===== config.mk =====
export PLATFORM = asap7
export DESIGN_NAME = next_pc_unit
export DESIGN_NICKNAME = d
export VERILOG_FILES = /design/src/rtl/cpu_pkg.sv /design/src/rtl/pc_target_calc.sv /design/src/rtl/next_pc_unit.sv
export SDC_FILE = /design/constraint.sdc
export NUM_CORES = 1
export LEC_CHECK = 0
export ABC_AREA = 1
export BUFFER_PORTS_ARGS = -buffer_cell BUFx2_ASAP7_75t_R
export CAP_MARGIN = 20
export CORE_UTILIZATION = 30
export CORNER = TC
export DETAILED_ROUTE_END_ITERATION = 10
export SETUP_SLACK_MARGIN = 10.0
export SLEW_MARGIN = 5
export SYNTH_ARGS = -nofsm -noshare
export SYNTH_HDL_FRONTEND = slang
export SYNTH_SLANG_ARGS = --single-unit
export TNS_END_PERCENT = 1

===== constraint.sdc =====
# times in ps, capacitances in fF
create_clock -name clk -period 560 [get_ports clk]
set_input_delay 56 -clock clk [delete_from_list [all_inputs] [get_ports clk]]
set_output_delay 56 -clock clk [all_outputs]
set_load 5 [all_outputs]

===== src/rtl/cpu_pkg.sv =====
// Shared types and constants for the MIPS PC stage: state encoding, word width,
// default reset/exception addresses and next-PC path selection codes.
package cpu_pkg;

  localparam int unsigned WORD_W = 32;

  localparam logic [WORD_W-1:0] DEF_RESET_PC   = 32'h0000_0000;
  localparam logic [WORD_W-1:0] DEF_EXC_VECTOR = 32'h0000_0080;

  typedef enum logic [1:0] {
    BOOT   = 2'd0,
    RUN    = 2'd1,
    HALTED = 2'd2
  } state_t;

  typedef enum logic [2:0] {
    SEL_EXC    = 3'd0,
    SEL_JR_MIS = 3'd1,
    SEL_JR     = 3'd2,
    SEL_JUMP   = 3'd3,
    SEL_BRANCH = 3'd4,
    SEL_SEQ    = 3'd5
  } sel_t;

endpackage


===== src/rtl/pc_target_calc.sv =====
// Combinational next-PC calculation: pc+4, branch/jump/jr targets and the
// fixed-priority selection of the next PC.
module pc_target_calc
  import cpu_pkg::*;
#(
  parameter logic [WORD_W-1:0] EXC_VECTOR = DEF_EXC_VECTOR
) (
  input  logic [WORD_W-1:0] pc,
  input  logic              exception,
  input  logic              jr,
  input  logic [WORD_W-1:0] jr_target,
  input  logic              jump,
  input  logic [25:0]       jump_index,
  input  logic              branch_taken,
  input  logic [WORD_W-1:0] branch_offset_sl2,
  output logic [WORD_W-1:0] pc_plus4,
  output logic [WORD_W-1:0] next_pc,
  output sel_t              sel
);

  logic [WORD_W-1:0] branch_target;
  logic [WORD_W-1:0] jump_target;

  assign pc_plus4      = pc + 32'd4;
  assign branch_target = pc_plus4 + branch_offset_sl2;
  assign jump_target   = {pc_plus4[31:28], jump_index, 2'b00};

  always_comb begin
    next_pc = pc_plus4;
    sel     = SEL_SEQ;
    if (exception) begin
      next_pc = EXC_VECTOR;
      sel     = SEL_EXC;
    end else if (jr && (jr_target[1:0] != 2'b00)) begin
      next_pc = EXC_VECTOR;
      sel     = SEL_JR_MIS;
    end else if (jr) begin
      next_pc = jr_target;
      sel     = SEL_JR;
    end else if (jump) begin
      next_pc = jump_target;
      sel     = SEL_JUMP;
    end else if (branch_taken) begin
      next_pc = branch_target;
      sel     = SEL_BRANCH;
    end
  end

endmodule


===== src/rtl/next_pc_unit.sv =====
// Registered program counter with BOOT/RUN/HALTED control, stall and exception
// redirect. Define BRANCH_STATS_EN to add saturating taken/redirect counters.
module next_pc_unit
  import cpu_pkg::*;
#(
  parameter logic [WORD_W-1:0] RESET_PC   = DEF_RESET_PC,
  parameter logic [WORD_W-1:0] EXC_VECTOR = DEF_EXC_VECTOR
) (
  input  logic        clk,
  input  logic        rst_n,
  input  logic        stall,
  input  logic        branch_taken,
  input  logic [31:0] branch_offset_sl2,
  input  logic        jump,
  input  logic [25:0] jump_index,
  input  logic        jr,
  input  logic [31:0] jr_target,
  input  logic        exception,
  input  logic        halt_req,
  input  logic        resume,
  output logic [31:0] pc,
  output logic [31:0] pc_plus4,
  output logic        pc_valid,
  output logic        halted,
  output logic        misaligned
`ifdef BRANCH_STATS_EN
  ,
  output logic [31:0] taken_count,
  output logic [31:0] redirect_count
`endif
);

  state_t            state;
  logic [WORD_W-1:0] next_pc;
  sel_t              sel;

  pc_target_calc #(
    .EXC_VECTOR(EXC_VECTOR)
  ) u_calc (
    .pc               (pc),
    .exception        (exception),
    .jr               (jr),
    .jr_target        (jr_target),
    .jump             (jump),
    .jump_index       (jump_index),
    .branch_taken     (branch_taken),
    .branch_offset_sl2(branch_offset_sl2),
    .pc_plus4         (pc_plus4),
    .next_pc          (next_pc),
    .sel              (sel)
  );

  always_ff @(posedge clk or negedge rst_n) begin
    if (!rst_n) begin
      pc         <= RESET_PC;
      state      <= BOOT;
      pc_valid   <= 1'b0;
      halted     <= 1'b0;
      misaligned <= 1'b0;
    end else begin
      misaligned <= 1'b0;
      case (state)
        BOOT: begin
          state    <= RUN;
          pc_valid <= 1'b1;
        end
        RUN: begin
          // Exception overrides stall and halt_req; a stalled cycle retires
          // nothing, so halt_req only takes effect when the PC advances.
          if (exception) begin
            pc <= next_pc;
          end else if (!stall) begin
            pc         <= next_pc;
            misaligned <= (sel == SEL_JR_MIS);
            if (halt_req) begin
              state    <= HALTED;
              halted   <= 1'b1;
              pc_valid <= 1'b0;
            end
          end
        end
        HALTED: begin
          if (exception || resume) begin
            if (exception) pc <= next_pc;
            state    <= RUN;
            halted   <= 1'b0;
            pc_valid <= 1'b1;
          end
        end
        default: begin
          state    <= BOOT;
          pc_valid <= 1'b0;
          halted   <= 1'b0;
        end
      endcase
    end
  end

`ifdef BRANCH_STATS_EN
  logic pc_load;

  assign pc_load = ((state == RUN) && (exception || !stall)) ||
                   ((state == HALTED) && exception);

  always_ff @(posedge clk or negedge rst_n) begin
    if (!rst_n) begin
      taken_count    <= '0;
      redirect_count <= '0;
    end else begin
      if (pc_load && (sel == SEL_BRANCH) && (taken_count != '1))
        taken_count <= taken_count + 32'd1;
      if (pc_load && (sel != SEL_SEQ) && (redirect_count != '1))
        redirect_count <= redirect_count + 32'd1;
    end
  end
`endif

endmodule


After elaboration in Yosys (flattened, before gate mapping)

Cells that the tools add are included.

$add $sub $neg: 2
Equality and inequality tests: 9
Multiplexer cells: 33
Bitwise operators: 1
Reduce and logical (&&, ||, !) cells: 8

Operators with widths:

| kind                                                                   | number |
|---|---|
| 32-bit 2-to-1 mux                                                      | 9 |
| 32-bit one-hot mux with 2 select lines                                 | 1 |
| 32-bit by 3-bit adder with 32-bit output (second input constant)       | 1 |
| 32-bit adder                                                           | 1 |
| 1-bit 2-to-1 mux                                                       | 12 |
| 3-bit 2-to-1 mux                                                       | 4 |
| 2-bit inequality test (second input constant)                          | 5 |
| 2-bit 2-to-1 mux                                                       | 4 |
| 4-bit AND reduction                                                    | 2 |
| 1-bit one-hot mux with 3 select lines                                  | 2 |
| 2-bit one-hot mux with 3 select lines                                  | 1 |
| 5-bit AND reduction                                                    | 1 |
| 2-bit nonzero test                                                     | 2 |
| 3-bit by 1-bit equality test with 1-bit output (second input constant) | 1 |
| 3-bit inequality test (second input constant)                          | 1 |
| 2-bit by 1-bit equality test with 1-bit output (second input constant) | 1 |
| 2-bit equality test (second input constant)                            | 1 |
| 2-bit logical NOT                                                      | 1 |
| 1-bit logical AND                                                      | 1 |
| 1-bit logical OR                                                       | 1 |
| 1-bit NOT                                                              | 1 |

Register bits after elaboration: 37
Logic and storage cells: 58

Logic depth before layout (Yosys ltp)

Gate-level depths: netlist (run 1).

Depth after elaboration: 10
Mapped depth: 19

By module

A second synthesis (run 1) with hierarchy kept.

Cells, all modules: 1065
Area total of the unflattened synthesis: 115.022 um2

Modules (own cells, without submodules):

| module         | times used | cells each | area each (um2) |
|---|---|---|---|
| pc_target_calc | 1          | 858        | 81.779 |
| next_pc_unit   | 1          | 207        | 33.242 |

Least setup slack after synthesis (run 1)

No wires, ideal clock.

Kind: register to register
Start: reg pc[2]
End: reg pc[23]
Setup time: 25.1 ps
Arrival: 482.0 ps
Slack: 52.9 ps
Cell stages (with the launch flop): 18
Clock period less this slack: 507.1 ps
Cell sequence: DFFASRHQNx1 -> BUFx6f -> NOR2x2 -> NAND2x2 -> NOR2x1 -> NAND2x2 -> INVx1 -> NOR2x2 -> XNOR2x2 -> NOR2x1 -> NAND2x2 -> INVx2 -> AOI21x1 -> NOR2x1 -> NOR2x1 -> XOR2x1 -> OA211x2 -> OAI21x1

Word-level cells in the longest chain between the ends: 10

Ends and longest elaborated chain:

| item                                         | RTL line                               | source |
|---|---|---|
| from (decl)                                  | next_pc_unit.sv:21                     | `output logic [31:0] pc,` |
| from (signal assigned)                       | next_pc_unit.sv:71                     | `pc <= next_pc;` |
| from (signal assigned)                       | next_pc_unit.sv:73                     | `pc <= next_pc;` |
| from (signal assigned)                       | next_pc_unit.sv:84                     | `if (exception) pc <= next_pc;` |
| 32-bit by 3-bit adder with 32-bit output (*) | pc_target_calc.sv:24                   | `assign pc_plus4 = pc + 32'd4;` |
| via pc_plus4[14]                             | next_pc_unit.sv:22                     | `output logic [31:0] pc_plus4,` |
| 32-bit adder (*)                             | pc_target_calc.sv:25                   | `assign branch_target = pc_plus4 + branch_offset_sl2;` |
| 32-bit 2-to-1 mux (*)                        | pc_target_calc.sv:43                   | `end else if (branch_taken) begin` |
| 32-bit 2-to-1 mux (*)                        | pc_target_calc.sv:40                   | `end else if (jump) begin` |
| 32-bit 2-to-1 mux (*)                        | pc_target_calc.sv:37                   | `end else if (jr) begin` |
| 32-bit 2-to-1 mux (*)                        | pc_target_calc.sv:34                   | `end else if (jr && (jr_target[1:0] != 2'b00)) begin` |
| 32-bit 2-to-1 mux (*)                        | pc_target_calc.sv:31                   | `if (exception) begin` |
| 32-bit 2-to-1 mux (on tied branches)         | next_pc_unit.sv:84, next_pc_unit.sv:72 |  |
| 32-bit 2-to-1 mux (on tied branches)         | next_pc_unit.sv:83, next_pc_unit.sv:70 |  |
| 32-bit one-hot mux with 2 select lines (*)   | next_pc_unit.sv:62                     | `case (state)` |

The timed path passes the listed nets; every way through them passes the cells marked *. The select of a mux whose other input is x is not followed.
A chain may end at the register's enable or synchronous reset.

Worst setup path in the final report (run 1)

Start: reg pc[3]
End: reg pc[22]

Word-level cells in the longest chain between the ends: 10

Ends and longest elaborated chain:

| item                                         | RTL line |
|---|---|
| 32-bit by 3-bit adder with 32-bit output (*) | pc_target_calc.sv:24 |
| 32-bit adder                                 | pc_target_calc.sv:25 |
| 32-bit 2-to-1 mux (*)                        | pc_target_calc.sv:43 |
| 32-bit 2-to-1 mux (*)                        | pc_target_calc.sv:40 |
| 32-bit 2-to-1 mux (*)                        | pc_target_calc.sv:37 |
| 32-bit 2-to-1 mux (*)                        | pc_target_calc.sv:34 |
| 32-bit 2-to-1 mux (*)                        | pc_target_calc.sv:31 |
| 32-bit 2-to-1 mux (on tied branches)         | next_pc_unit.sv:84, next_pc_unit.sv:72 |
| 32-bit 2-to-1 mux (on tied branches)         | next_pc_unit.sv:83, next_pc_unit.sv:70 |
| 32-bit one-hot mux with 2 select lines (*)   | next_pc_unit.sv:62 |

Mark *: on every way between the ends. The rest lies on a longest branch, timed or not. The select of a mux whose other input is x is not followed.

==> PnR_summary.wiki, run 1 <==
{| class="wikitable"
! Metric !! Value
|-
| Status || complete, no violations
|-
| DRC violations left || 0
|-
| CORE AREA || 320 um^2
|-
| Arr. time, crit path || 561 ps
|-
| Number of maximum-capacitance violations || 0
|-
| Clock buffers created by TritonCTS || 5
|-
| Worst-margin pin slew || 205 ps
|-
| H-tree depth || 2
|-
| Tot GR Track Use || 0.0872
|-
| Fraction of layout cells with a size suffix above 1 || 0.300
|-
| Skew final || 3.48 ps
|-
| Layout fillers || 1682
|-
| Maximum net fanout on the critical path || 8
|-
| Peak Freq || 1910 MHz
|-
| Count of pins on the block boundary || 166
|-
| Final number of hold-violating endpoints || 0
|-
| Vias in the first global route || 7808
|-
| Top cell type's share of synthesized area || 0.140
|-
| Post-CTS setup repair buffer count || 0
|-
| Post-CTS sizing || 0
|-
| Worst path max stage delay || 81 ps
|-
| Clock insertion delay at the later pin of the skew report || 57 ps
|-
| Total leakage power || 84.0 nW
|-
| Pin count of the biggest net entering global routing || 37
|-
| PwrDens || 7980 nW/um^2
|-
| Remaining global-route overflow || 0
|-
| Fin cells || 1226
|-
| Area of combinational cells with multiple inputs || 74.8 um^2
|-
| Worst slew margin || 0.359
|-
| Top library cells by usage in the layout, fill and taps aside || BUFx2_ASAP7_75t_R (165), INVx1_ASAP7_75t_R (153), NAND2x1_ASAP7_75t_R (143), NOR2x1_ASAP7_75t_R (119), OAI21x1_ASAP7_75t_R (97)
|-
| Type of element capturing the critical path || flop
|-
| Cell area after synthesis || 97.5 um^2
|-
| TritonRoute pass-1 iters || 4
|-
| Most area-consuming cells after synthesis || DFFASRHQNx1_ASAP7_75t_R (14%), NAND2x1_ASAP7_75t_R (13%), OAI21x1_ASAP7_75t_R (12%)
|-
| Vertical die dimension || 20.0 um
|-
| Flops & latches, synth || 36
|-
| Cell count after synthesis || 907
|-
| WS Path Type || reg2reg
|-
| Warnings, synthesis || 1
|-
| Unrepaired setup endpoints after global routing || no
|-
| Wire per inst || 2.38 um
|-
| Library cells used by synthesis || 39
|-
| Kind of path behind the tightest hold check || in2reg
|-
| Most common library cell in the layout ignoring fill and taps || BUFx2_ASAP7_75t_R
|-
| Post-route ant nets || 0
|-
| # port buffers || 165
|-
| Share of the clock period used by the worst path || 0.935
|-
| Maximum resistive drop on vdd || 1.37 mV
|-
| Rows || 66
|-
| Post-route minimum period || 524 ps
|-
| Diode insertion count for antenna repair || 0
|-
| Initial Util || 0.304
|-
| Placed cells || 1218
|-
| Critical-path top delay cell || DFFASRHQNx1_ASAP7_75t_R
|-
| Die Area || 401 um^2
|-
| Maximum buffer depth of the clock tree || 2
|-
| Synth-to-Final Area Change || 17.1%
|-
| Final setup violation count || 0
|-
| Ordered list of cells on the worst path || NOR2x2 -> NAND2x2 -> NOR2x2 -> NAND2x2 -> NOR2x2 -> INVx2 -> NAND2x1 -> XOR2x2 -> NAND2x1 -> NOR2x2 -> AND2x4 -> NAND2x2 -> NAND2x2 -> XOR2x2 -> NAND2x1 -> AOI21x1 -> OAI22x1
|-
| FF+latch area || 13.6 um^2
|-
| Clock tree root buffer cell || BUFx4_ASAP7_75t_R
|-
| Clock transition at path regs || 25 ps
|-
| Portion of the post-synthesis area used by sequential elements || 0.140
|-
| Total wirelength of the detailed-routed design || 2920 um
|-
| Initial drt markers || 118
|-
| Average footprint of a synthesized cell || 0.108 um^2
|-
| Cell type with the highest aggregate area in the netlist || DFFASRHQNx1_ASAP7_75t_R
|-
| Critical path startpoint category || flop
|-
| Final sum of negative setup slack || 0 ps
|-
| Total of hold buffers inserted after clock tree synthesis || 0
|-
| Max Transition Viols Final || 0
|-
| Required time of the critical path || 597 ps
|-
| Detail Placement HPWL || 2510 um
|-
| Clock tree from TritonCTS || done
|-
| Via density || 6.96
|-
| Placer congestion estimate || 0.609
|-
| First-pass GRT wire length || 4360 um
|-
| Total via count in the routed design || 8534
|-
| Sink count of the clock tree || 36
|-
| Die Wd || 20.0 um
|-
| Final Net Count || 1193
|}
path summary, 6_finish.rpt:
path                                    start  slack (ps)                 end  cells after the start
setup / recovery            pc[3]$_DFFE_PN0P_          36  pc[22]$_DFFE_PN0P_                     17
hold / removal                  jr_target[10]          19  pc[10]$_DFFE_PN0P_                      3
setup reg to reg            pc[3]$_DFFE_PN0P_          36  pc[22]$_DFFE_PN0P_                     17
hold reg to reg            halted$_DFFE_PN0P_          59  halted$_DFFE_PN0P_                      1
max in group asynchronous               rst_n         493   pc[9]$_DFFE_PN0P_                      1
min in group asynchronous               rst_n          21  pc[31]$_DFFE_PN0P_                      1
Yosys cell counts:
cell type,number
NOR2x2_ASAP7_75t_R,9
AND2x4_ASAP7_75t_R,2
INVx2_ASAP7_75t_R,3
MAJx2_ASAP7_75t_R,4
BUFx3_ASAP7_75t_R,2
AND4x1_ASAP7_75t_R,1
XNOR2x2_ASAP7_75t_R,8
NAND2x2_ASAP7_75t_R,16
DFFASRHQNx1_ASAP7_75t_R,36
XOR2x2_ASAP7_75t_R,41
AO21x1_ASAP7_75t_R,29
OA21x2_ASAP7_75t_R,28
XOR2x1_ASAP7_75t_R,3
BUFx2_ASAP7_75t_R,23
BUFx6f_ASAP7_75t_R,1
OR4x1_ASAP7_75t_R,1
AO22x1_ASAP7_75t_R,10
FAx1_ASAP7_75t_R,1
OAI22x1_ASAP7_75t_R,6
NOR2x1_ASAP7_75t_R,119
OA22x2_ASAP7_75t_R,3
OAI21x1_ASAP7_75t_R,97
INVx1_ASAP7_75t_R,154
AO32x1_ASAP7_75t_R,2
AND3x1_ASAP7_75t_R,12
AO21x2_ASAP7_75t_R,1
NOR3x1_ASAP7_75t_R,6
TIEHIx1_ASAP7_75t_R,1
OA211x2_ASAP7_75t_R,4
NAND3x1_ASAP7_75t_R,19
AOI211x1_ASAP7_75t_R,1
AOI22x1_ASAP7_75t_R,3
OR3x1_ASAP7_75t_R,6
AO221x1_ASAP7_75t_R,8
NAND2x1_ASAP7_75t_R,143
AOI21x1_ASAP7_75t_R,74
BUFx4_ASAP7_75t_R,1
AND2x2_ASAP7_75t_R,21
OR2x2_ASAP7_75t_R,8
area by class of cell:
type | count | share of cell area
Multi-Input combinational cell | 686 | 0.655
Sequential cell | 36 | 0.119
Timing Repair Buffer | 171 | 0.110
Inverter | 157 | 0.0606
Tap cell | 132 | 0.0337
Tie cell | 36 | 0.0138
Clock buffer | 6 | 0.00625
Clock inverter | 2 | 0.00140
cell families (layout without fill, tap and decap cells):
family,Yosys count,in the layout,synth area share
buffers and inverters,184,336,0.0924
other,1,36,0.000448
flip-flops,36,36,0.140
AO/OA/AOI/OAI,266,266,0.313
adder cells (fa/ha/maj),5,5,0.00747
AND/OR/NAND/NOR,363,363,0.361
XOR/XNOR,52,52,0.0859
critical path: cells and delay by family (launching register included):
| family | cells | cell delay, ps |
|---|---|---|
| DFF | 1 | 81 |
| AOI/OAI and AO/OA | 2 | 34 |
| xor gates and xnor gates | 2 | 64 |
| and+or+nand+nor | 12 | 300 |
| buffers and inverters | 1 | 17 |
state kept, by name, summed over array words and instances (netlist names):
name,flops
pc_valid,1
state,1
halted,1
misaligned,1
pc,32
report_power, final:
part | total, mW | switching (mW) | internal [mW] | leakage [nW]
Clock | 0.0549 | 0.0297 | 0.0252 | 1.08
Combinational | 0.719 | 0.460 | 0.259 | 77.3
Sequential | 0.139 | 0.0410 | 0.0977 | 5.62
through the flow:
| stage | cell area (um^2) | hold WS, ps | util | total power [mW] | setup slack, ps |
|---|---|---|---|---|---|
| 2_1_floorplan | 99.1 | 34.8 | - | 0.723 | 52.9 |
| 3_5_place_dp | 113 | 59.1 | 0.354 | 0.860 | 41.9 |
| 6_report | 114 | 19.1 | 0.357 | 0.912 | 36.4 |
| 3_3_place_gp | 113 | 57.0 | 0.354 | 0.858 | 47.9 |
| 4_1_cts | 114 | 17.5 | 0.357 | 0.915 | 40.3 |
| 5_1_grt | 114 | 16.2 | 0.357 | 0.951 | 13.9 |
layer usage:
layer / GRT usage / share of wire / wire, um / vias to the layer above
M7: 0 / 0.00068 / 2 / -
M6: 0 / 0 / 0 / 2
M5: 0.0197 / 0.036 / 104 / 2
M4: 0.0274 / 0.10 / 306 / 94
M3: 0.171 / 0.46 / 1350 / 540
M2: 0.206 / 0.40 / 1160 / 4667
M1: - / - / - / 3229
Power figures use the tool's default switching activity.
==> run 2: changes to the inputs <==
--- a/config.mk
+++ b/config.mk
@@ -10,6 +10,7 @@
 export CAP_MARGIN = 20
 export CORE_UTILIZATION = 30
 export CORNER = TC
+export CTS_BUF_LIST = BUFx8_ASAP7_75t_R
 export DETAILED_ROUTE_END_ITERATION = 10
 export SETUP_SLACK_MARGIN = 10.0
 export SLEW_MARGIN = 5
==> PnR_summary.wiki, run 2 (synthesis results as in run 1) <==
{| class="wikitable"
! Metric !! Value
|-
| Status || complete, no violations
|-
| Clock tree root buffer cell || BUFx8_ASAP7_75t_R
|-
| Final sum of negative setup slack || 0 ps (unchanged)
|-
| Remaining global-route overflow || 0 (unchanged)
|-
| Sink count of the clock tree || 36 (unchanged)
|-
| Clock tree from TritonCTS || done
|-
| Kind of path behind the tightest hold check || in2reg
|-
| Post-route minimum period || 523 ps (-0.737 ps)
|-
| Worst-margin pin slew || 200 ps (-5.34 ps)
|-
| Skew final || 2.96 ps (-0.524 ps)
|-
| Final Net Count || 1193 (unchanged)
|-
| Clock buffers created by TritonCTS || 5 (unchanged)
|-
| Clock insertion delay at the later pin of the skew report || 49 ps (-8 ps)
|-
| Synth-to-Final Area Change || 17.4%
|-
| Arr. time, crit path || 549 ps (-12 ps)
|-
| Post-CTS setup repair buffer count || 0 (unchanged)
|-
| Initial Util || 0.304 (unchanged)
|-
| DRC violations left || 0 (unchanged)
|-
| Worst path max stage delay || 79 ps (-2 ps)
|-
| Critical-path top delay cell || DFFASRHQNx1_ASAP7_75t_R
|-
| Share of the clock period used by the worst path || 0.934 (-0.00132)
|-
| M2 WL || 1160 um (unchanged)
|-
| PwrDens || 8040 nW/um^2 (+0.78%)
|-
| Wire per inst || 2.38 um (about the same)
|-
| Worst slew margin || 0.376 (+0.0167)
|-
| Unrepaired setup endpoints after global routing || no
|-
| Area of combinational cells with multiple inputs || 74.8 um^2 (unchanged)
|-
| Number of flip-flops under the largest register name || 32 (unchanged)
|-
| Maximum net fanout on the critical path || 8 (unchanged)
|-
| Vias in the first global route || 7801 (-0.090%)
|-
| Peak Freq || 1910 MHz (+0.14%)
|-
| Ordered list of cells on the worst path || NOR2x2 -> NAND2x2 -> NOR2x2 -> NAND2x2 -> NOR2x2 -> INVx2 -> NAND2x1 -> XOR2x2 -> NAND2x1 -> NOR2x2 -> AND2x4 -> NAND2x2 -> NAND2x2 -> XOR2x2 -> NAND2x1 -> AOI21x1 -> OAI22x1
|-
| Clock transition at path regs || 17 ps (-8 ps)
|-
| Critical path startpoint category || flop
|-
| Rows || 66 (unchanged)
|-
| FF+latch area || 13.6 um^2 (unchanged)
|-
| Pin count of the biggest net entering global routing || 37 (unchanged)
|-
| Total via count in the routed design || 8441 (-1.1%)
|-
| Maximum resistive drop on vdd || 1.29 mV (-5.8%)
|-
| Count of pins on the block boundary || 166 (unchanged)
|-
| Via density || 6.88 (-1.1%)
|-
| Max Transition Viols Final || 0 (unchanged)
|-
| Buf/Inv on CP || 1 (unchanged)
|-
| Tot GR Track Use || 0.0873 (about the same)
|-
| Post-CTS sizing || 0 (unchanged)
|-
| Die Area || 401 um^2 (unchanged)
|-
| Total leakage power || 84.3 nW (+0.41%)
|-
| Maximum buffer depth of the clock tree || 2 (unchanged)
|-
| Vertical die dimension || 20.0 um (unchanged)
|-
| Fraction of layout cells with a size suffix above 1 || 0.300 (unchanged)
|-
| Required time of the critical path || 586 ps (-11 ps)
|-
| Layout fillers || 1684 (+0.12%)
|-
| # port buffers || 165 (unchanged)
|-
| TritonRoute pass-1 iters || 3 (-1)
|-
| Register containing the most flip-flops in the final layout || pc
|-
| Number of maximum-capacitance violations || 0 (unchanged)
|-
| Post-route ant nets || 0 (unchanged)
|-
| Total length of routed M4 wires || 307 um (+0.33%)
|-
| Most common library cell in the layout ignoring fill and taps || BUFx2_ASAP7_75t_R
|-
| First-pass GRT wire length || 4360 um (about the same)
|-
| Top delay family on crit path || simple AND/OR/NAND/NOR gates
|-
| Placer congestion estimate || 0.609 (unchanged)
|-
| Total wirelength of the detailed-routed design || 2920 um (about the same)
|-
| Power, Total || 0.921 mW (+0.97%)
|-
| Initial drt markers || 110 (-6.8%)
|-
| Final setup violation count || 0 (unchanged)
|-
| Total of hold buffers inserted after clock tree synthesis || 0 (unchanged)
|-
| Die Wd || 20.0 um (unchanged)
|-
| Final number of hold-violating endpoints || 0 (unchanged)
|-
| Top library cells by usage in the layout, fill and taps aside || BUFx2_ASAP7_75t_R (165), INVx1_ASAP7_75t_R (153), NAND2x1_ASAP7_75t_R (143), NOR2x1_ASAP7_75t_R (119), OAI21x1_ASAP7_75t_R (97)
|-
| Type of element capturing the critical path || flop
|-
| Routed wl M3 || 1360 um (+0.22%)
|-
| Detail Placement HPWL || 2510 um (unchanged)
|-
| H-tree depth || 2 (unchanged)
|-
| CORE AREA || 320 um^2 (unchanged)
|-
| Diode insertion count for antenna repair || 0 (unchanged)
|-
| WS Path Type || reg2reg
|}
==> run 2: layer usage <==
metal	track usage	share of wire
M2	0.206	0.40
M3	0.171	0.46
M4	0.0274	0.11
M5	0.0200	0.036
M6	0	0
M7	0	0
==> run 2: cell type report <==
type / instances / share of cell area
clock buffer: 5 / 0.00764
inverter: 157 / 0.0605
tap: 132 / 0.0336
tie: 36 / 0.0138
sequential: 36 / 0.119
clock inverter: 3 / 0.00191
timing repair buffer: 171 / 0.110
multi-input combinational: 686 / 0.654
==> run 2: worst min-delay path, stage by stage <==
cell                 delay, ps
BUFx2_ASAP7_75t_R           16
OAI21x1_ASAP7_75t_R         12
OAI22x1_ASAP7_75t_R          9
==> run 2: report_power, final <==
part	internal, mW	switching, mW	total, mW
Sequential	0.0982	0.0410	0.139
Clock	0.0325	0.0305	0.0630
Combinational	0.259	0.460	0.719
==> run 2: final timing paths <==
| kind | startpoint | endpoint | slack (ps) | depth (start not counted) |
|---|---|---|---|---|
| max reg2reg | pc[3]$_DFFE_PN0P_ | pc[22]$_DFFE_PN0P_ | 37 | 17 |
| min reg2reg | halted$_DFFE_PN0P_ | halted$_DFFE_PN0P_ | 60 | 1 |
| max in group asynchronous | rst_n | pc[9]$_DFFE_PN0P_ | 483 | 1 |
| min in group asynchronous | rst_n | pc[31]$_DFFE_PN0P_ | 31 | 1 |
| min | jr_target[10] | pc[10]$_DFFE_PN0P_ | 30 | 3 |
| max | pc[3]$_DFFE_PN0P_ | pc[22]$_DFFE_PN0P_ | 37 | 17 |
==> run 2: per-stage QoR <==
stage / hold WS, ps / cell area [um^2] / util / std cells / setup slack [ps]
after floorplan: 34.8 / 99.1 / - / 942 / 52.9
after global placement: 57.0 / 113 / 0.354 / 1218 / 47.9
after detailed placement: 59.1 / 113 / 0.354 / 1218 / 41.9
after CTS: 29.0 / 114 / 0.357 / 1226 / 39.9
after global routing: 29.0 / 114 / 0.357 / 1226 / 14.3
final: 30.1 / 114 / 0.357 / 1226 / 37.1
==> run 3: changes to the inputs <==
--- a/config.mk
+++ b/config.mk
@@ -8,10 +8,11 @@
 export ABC_AREA = 1
 export BUFFER_PORTS_ARGS = -buffer_cell BUFx2_ASAP7_75t_R
 export CAP_MARGIN = 20
-export CORE_UTILIZATION = 30
+export CORE_UTILIZATION = 45
 export CORNER = TC
 export CTS_BUF_LIST = BUFx8_ASAP7_75t_R
 export DETAILED_ROUTE_END_ITERATION = 10
+export PLACE_DENSITY = 0.69
 export SETUP_SLACK_MARGIN = 10.0
 export SLEW_MARGIN = 5
 export SYNTH_ARGS = -nofsm -noshare
==> PnR_summary.wiki, run 3 (synthesis results as in run 1) <==
{| class="wikitable"
! Metric !! Value
|-
| Layout fillers || 1298 (-23%)
|-
| Number of flip-flops under the largest register name || 32 (unchanged)
|-
| Post-CTS setup repair buffer count || 0 (unchanged)
|-
| Worst-margin pin slew || 212 ps (+12.5 ps)
|-
| Final setup violation count || 0 (unchanged)
|-
| Detail Placement HPWL || 2220 um (-12%)
|-
| H-tree depth || 2 (unchanged)
|-
| Top delay family on crit path || simple AND/OR/NAND/NOR gates
|-
| Final Net Count || 1191 (-0.17%)
|-
| Final number of hold-violating endpoints || 0 (unchanged)
|-
| Worst hold path endpoint || pc[15]$_DFFE_PN0P_
|-
| Total wirelength of the detailed-routed design || 2560 um (-12%)
|-
| Critical-path top delay cell || DFFASRHQNx1_ASAP7_75t_R
|-
| Clock tree root buffer cell || BUFx8_ASAP7_75t_R
|-
| PwrDens || 8020 nW/um^2 (-0.35%)
|-
| Initial Util || 0.455 (+0.151)
|-
| Clock transition at path regs || 16 ps (about the same)
|-
| Kind of path behind the tightest hold check || in2reg
|-
| Peak Freq || 1910 MHz (about the same)
|-
| Core occupancy in the finished layout || 0.530 (+0.173)
|-
| WS Path Type || reg2reg
|-
| Tot GR Track Use || 0.111 (+0.0234)
|-
| Vias in the first global route || 7699 (-1.3%)
|-
| Start point of the worst hold path || jr_target[15]
|-
| Total via count in the routed design || 8171 (-3.2%)
|-
| Pin count of the biggest net entering global routing || 37 (unchanged)
|-
| Count of pins on the block boundary || 166 (unchanged)
|-
| Count of cells along the worst hold path || 3 (unchanged)
|-
| Post-route ant nets || 0 (unchanged)
|-
| TritonRoute pass-1 iters || 4 (+1)
|-
| Post-CTS sizing || 0 (unchanged)
|-
| Wire per inst || 2.13 um (-10%)
|-
| Maximum resistive drop on vdd || 1.97 mV (+52%)
|-
| Initial drt markers || 109 (-0.91%)
|-
| Required time of the critical path || 586 ps (about the same)
|-
| Clock insertion delay at the later pin of the skew report || 49 ps (about the same)
|-
| Via density || 6.81 (-1.1%)
|-
| Total of hold buffers inserted after clock tree synthesis || 0 (unchanged)
|-
| Maximum net fanout on the critical path || 8 (unchanged)
|-
| Die Wd || 16.7 um (-17%)
|-
| Max Transition Viols Final || 0 (unchanged)
|-
| Remaining global-route overflow || 0 (unchanged)
|-
| Placer congestion estimate || 0.596 (-2.1%)
|-
| Total length of routed M4 wires || 274 um (-11%)
|-
| Flop2flop setup slack || 37 ps (about the same)
|-
| Clock buffers created by TritonCTS || 5 (unchanged)
|-
| DRC violations left || 0 (unchanged)
|-
| Skew final || 2.60 ps (-0.353 ps)
|-
| Post-route minimum period || 523 ps (-0.248 ps)
|-
| M2 WL || 909 um (-21%)
|-
| Status || complete, no violations
|-
| Sink count of the clock tree || 36 (unchanged)
|-
| Number of maximum-capacitance violations || 0 (unchanged)
|-
| Critical path startpoint category || flop
|-
| Critical R2R Launch || pc[3]$_DFFE_PN0P_
|-
| Buf/Inv on CP || 1 (unchanged)
|-
| Fraction of layout cells with a size suffix above 1 || 0.298 (-0.00220)
|-
| Worst slew margin || 0.337 (-0.0390)
|-
| Clock tree from TritonCTS || done
|-
| Rows || 54 (-18%)
|-
| # port buffers || 165 (unchanged)
|-
| Total leakage power || 84.0 nW (-0.36%)
|-
| Worst r2r path cells || 17 (unchanged)
|-
| Type of element capturing the critical path || flop
|-
| Unrepaired setup endpoints after global routing || no
|-
| Register containing the most flip-flops in the final layout || pc
|-
| Arr. time, crit path || 548 ps (about the same)
|-
| Synth-to-Final Area Change || 16.4%
|-
| CORE AREA || 214 um^2 (-33%)
|-
| Die Area || 280 um^2 (-30%)
|-
| Diode insertion count for antenna repair || 0 (unchanged)
|-
| Maximum buffer depth of the clock tree || 2 (unchanged)
|-
| Vertical die dimension || 16.7 um (-17%)
|-
| Most common library cell in the layout ignoring fill and taps || BUFx2_ASAP7_75t_R
|-
| Routed wl M3 || 1280 um (-5.6%)
|-
| Worst path max stage delay || 79 ps (about the same)
|-
| Share of the clock period used by the worst path || 0.933 (about the same)
|-
| Top library cells by usage in the layout, fill and taps aside || BUFx2_ASAP7_75t_R (165), INVx1_ASAP7_75t_R (154), NAND2x1_ASAP7_75t_R (143), NOR2x1_ASAP7_75t_R (119), OAI21x1_ASAP7_75t_R (97)
|-
| First-pass GRT wire length || 3930 um (-9.9%)
|-
| Ordered list of cells on the worst path || NOR2x2 -> NAND2x2 -> NOR2x2 -> NAND2x2 -> NOR2x2 -> INVx2 -> NAND2x1 -> XOR2x2 -> NAND2x1 -> NOR2x2 -> AND2x4 -> NAND2x2 -> NAND2x2 -> XOR2x2 -> NAND2x1 -> AOI21x1 -> OAI22x1
|-
| Reg-to-Reg End || pc[22]$_DFFE_PN0P_
|-
| Final sum of negative setup slack || 0 ps (unchanged)
|}
## run 3: tightest hold or removal path, delay by kind of cell
kind | cells | cell delay, ps
AO/OA/AOI/OAI | 2 | 20
buffers and inverters | 1 | 16
## run 3: where the power goes
part	internal (mW)	switching [mW]
clock network	0.0319	0.0287
registers	0.0982	0.0404
logic	0.259	0.453
total	0.389	0.522
## run 3: worst max path at each step
stage	from	endpoint	slack [ps]	depth (start not counted)
final	pc[3]$_DFFE_PN0P_	pc[22]$_DFFE_PN0P_	37	17
after global routing	pc[3]$_DFFE_PN0P_	pc[22]$_DFFE_PN0P_	18	17
after CTS	pc[3]$_DFFE_PN0P_	pc[22]$_DFFE_PN0P_	38	17
after detailed placement	pc[3]$_DFFE_PN0P_	pc[26]$_DFFE_PN0P_	42	17
after global placement	pc[3]$_DFFE_PN0P_	pc[26]$_DFFE_PN0P_	52	17
after floorplan	pc[2]$_DFFE_PN0P_	pc[23]$_DFFE_PN0P_	53	17
## run 3: per-stage QoR
| stage | worst slack, ps | cell area, um^2 | hold slack, ps | instances | power (mW) |
|---|---|---|---|---|---|
| 6_report | 37.4 | 114 | 30.0 | 1200 | 0.910 |
| 5_1_grt | 17.9 | 114 | 28.0 | 1200 | 0.945 |
| 4_1_cts | 38.4 | 114 | 29.0 | 1200 | 0.912 |
| 3_5_place_dp | 41.9 | 113 | 58.5 | 1192 | 0.852 |
| 3_3_place_gp | 51.9 | 113 | 57.3 | 1192 | 0.849 |
| 2_1_floorplan | 52.9 | 99.1 | 34.8 | 942 | 0.723 |
## run 3: per-layer routing
| metal | vias up | part of all wire | GRT usage |
|---|---|---|---|
| M7 | - | 0 | 0 |
| M6 | 0 | 0 | 0 |
| M5 | 2 | 0.038 | 0.0276 |
| M4 | 94 | 0.11 | 0.0251 |
| M3 | 521 | 0.50 | 0.237 |
| M2 | 4330 | 0.35 | 0.244 |
| M1 | 3224 | - | - |
## run 3: area by class of cell
type / instances / area [um^2] / area share
clock inverters: 3 / 0.175 / 0.00154
clock buffers: 5 / 0.875 / 0.00770
well taps: 108 / 3.15 / 0.0277
repair buffers: 169 / 12.4 / 0.109
tie cells: 36 / 1.57 / 0.0139
inverters: 157 / 6.93 / 0.0610
flip-flops and latches: 36 / 13.6 / 0.120
multi-input cells: 686 / 74.8 / 0.659
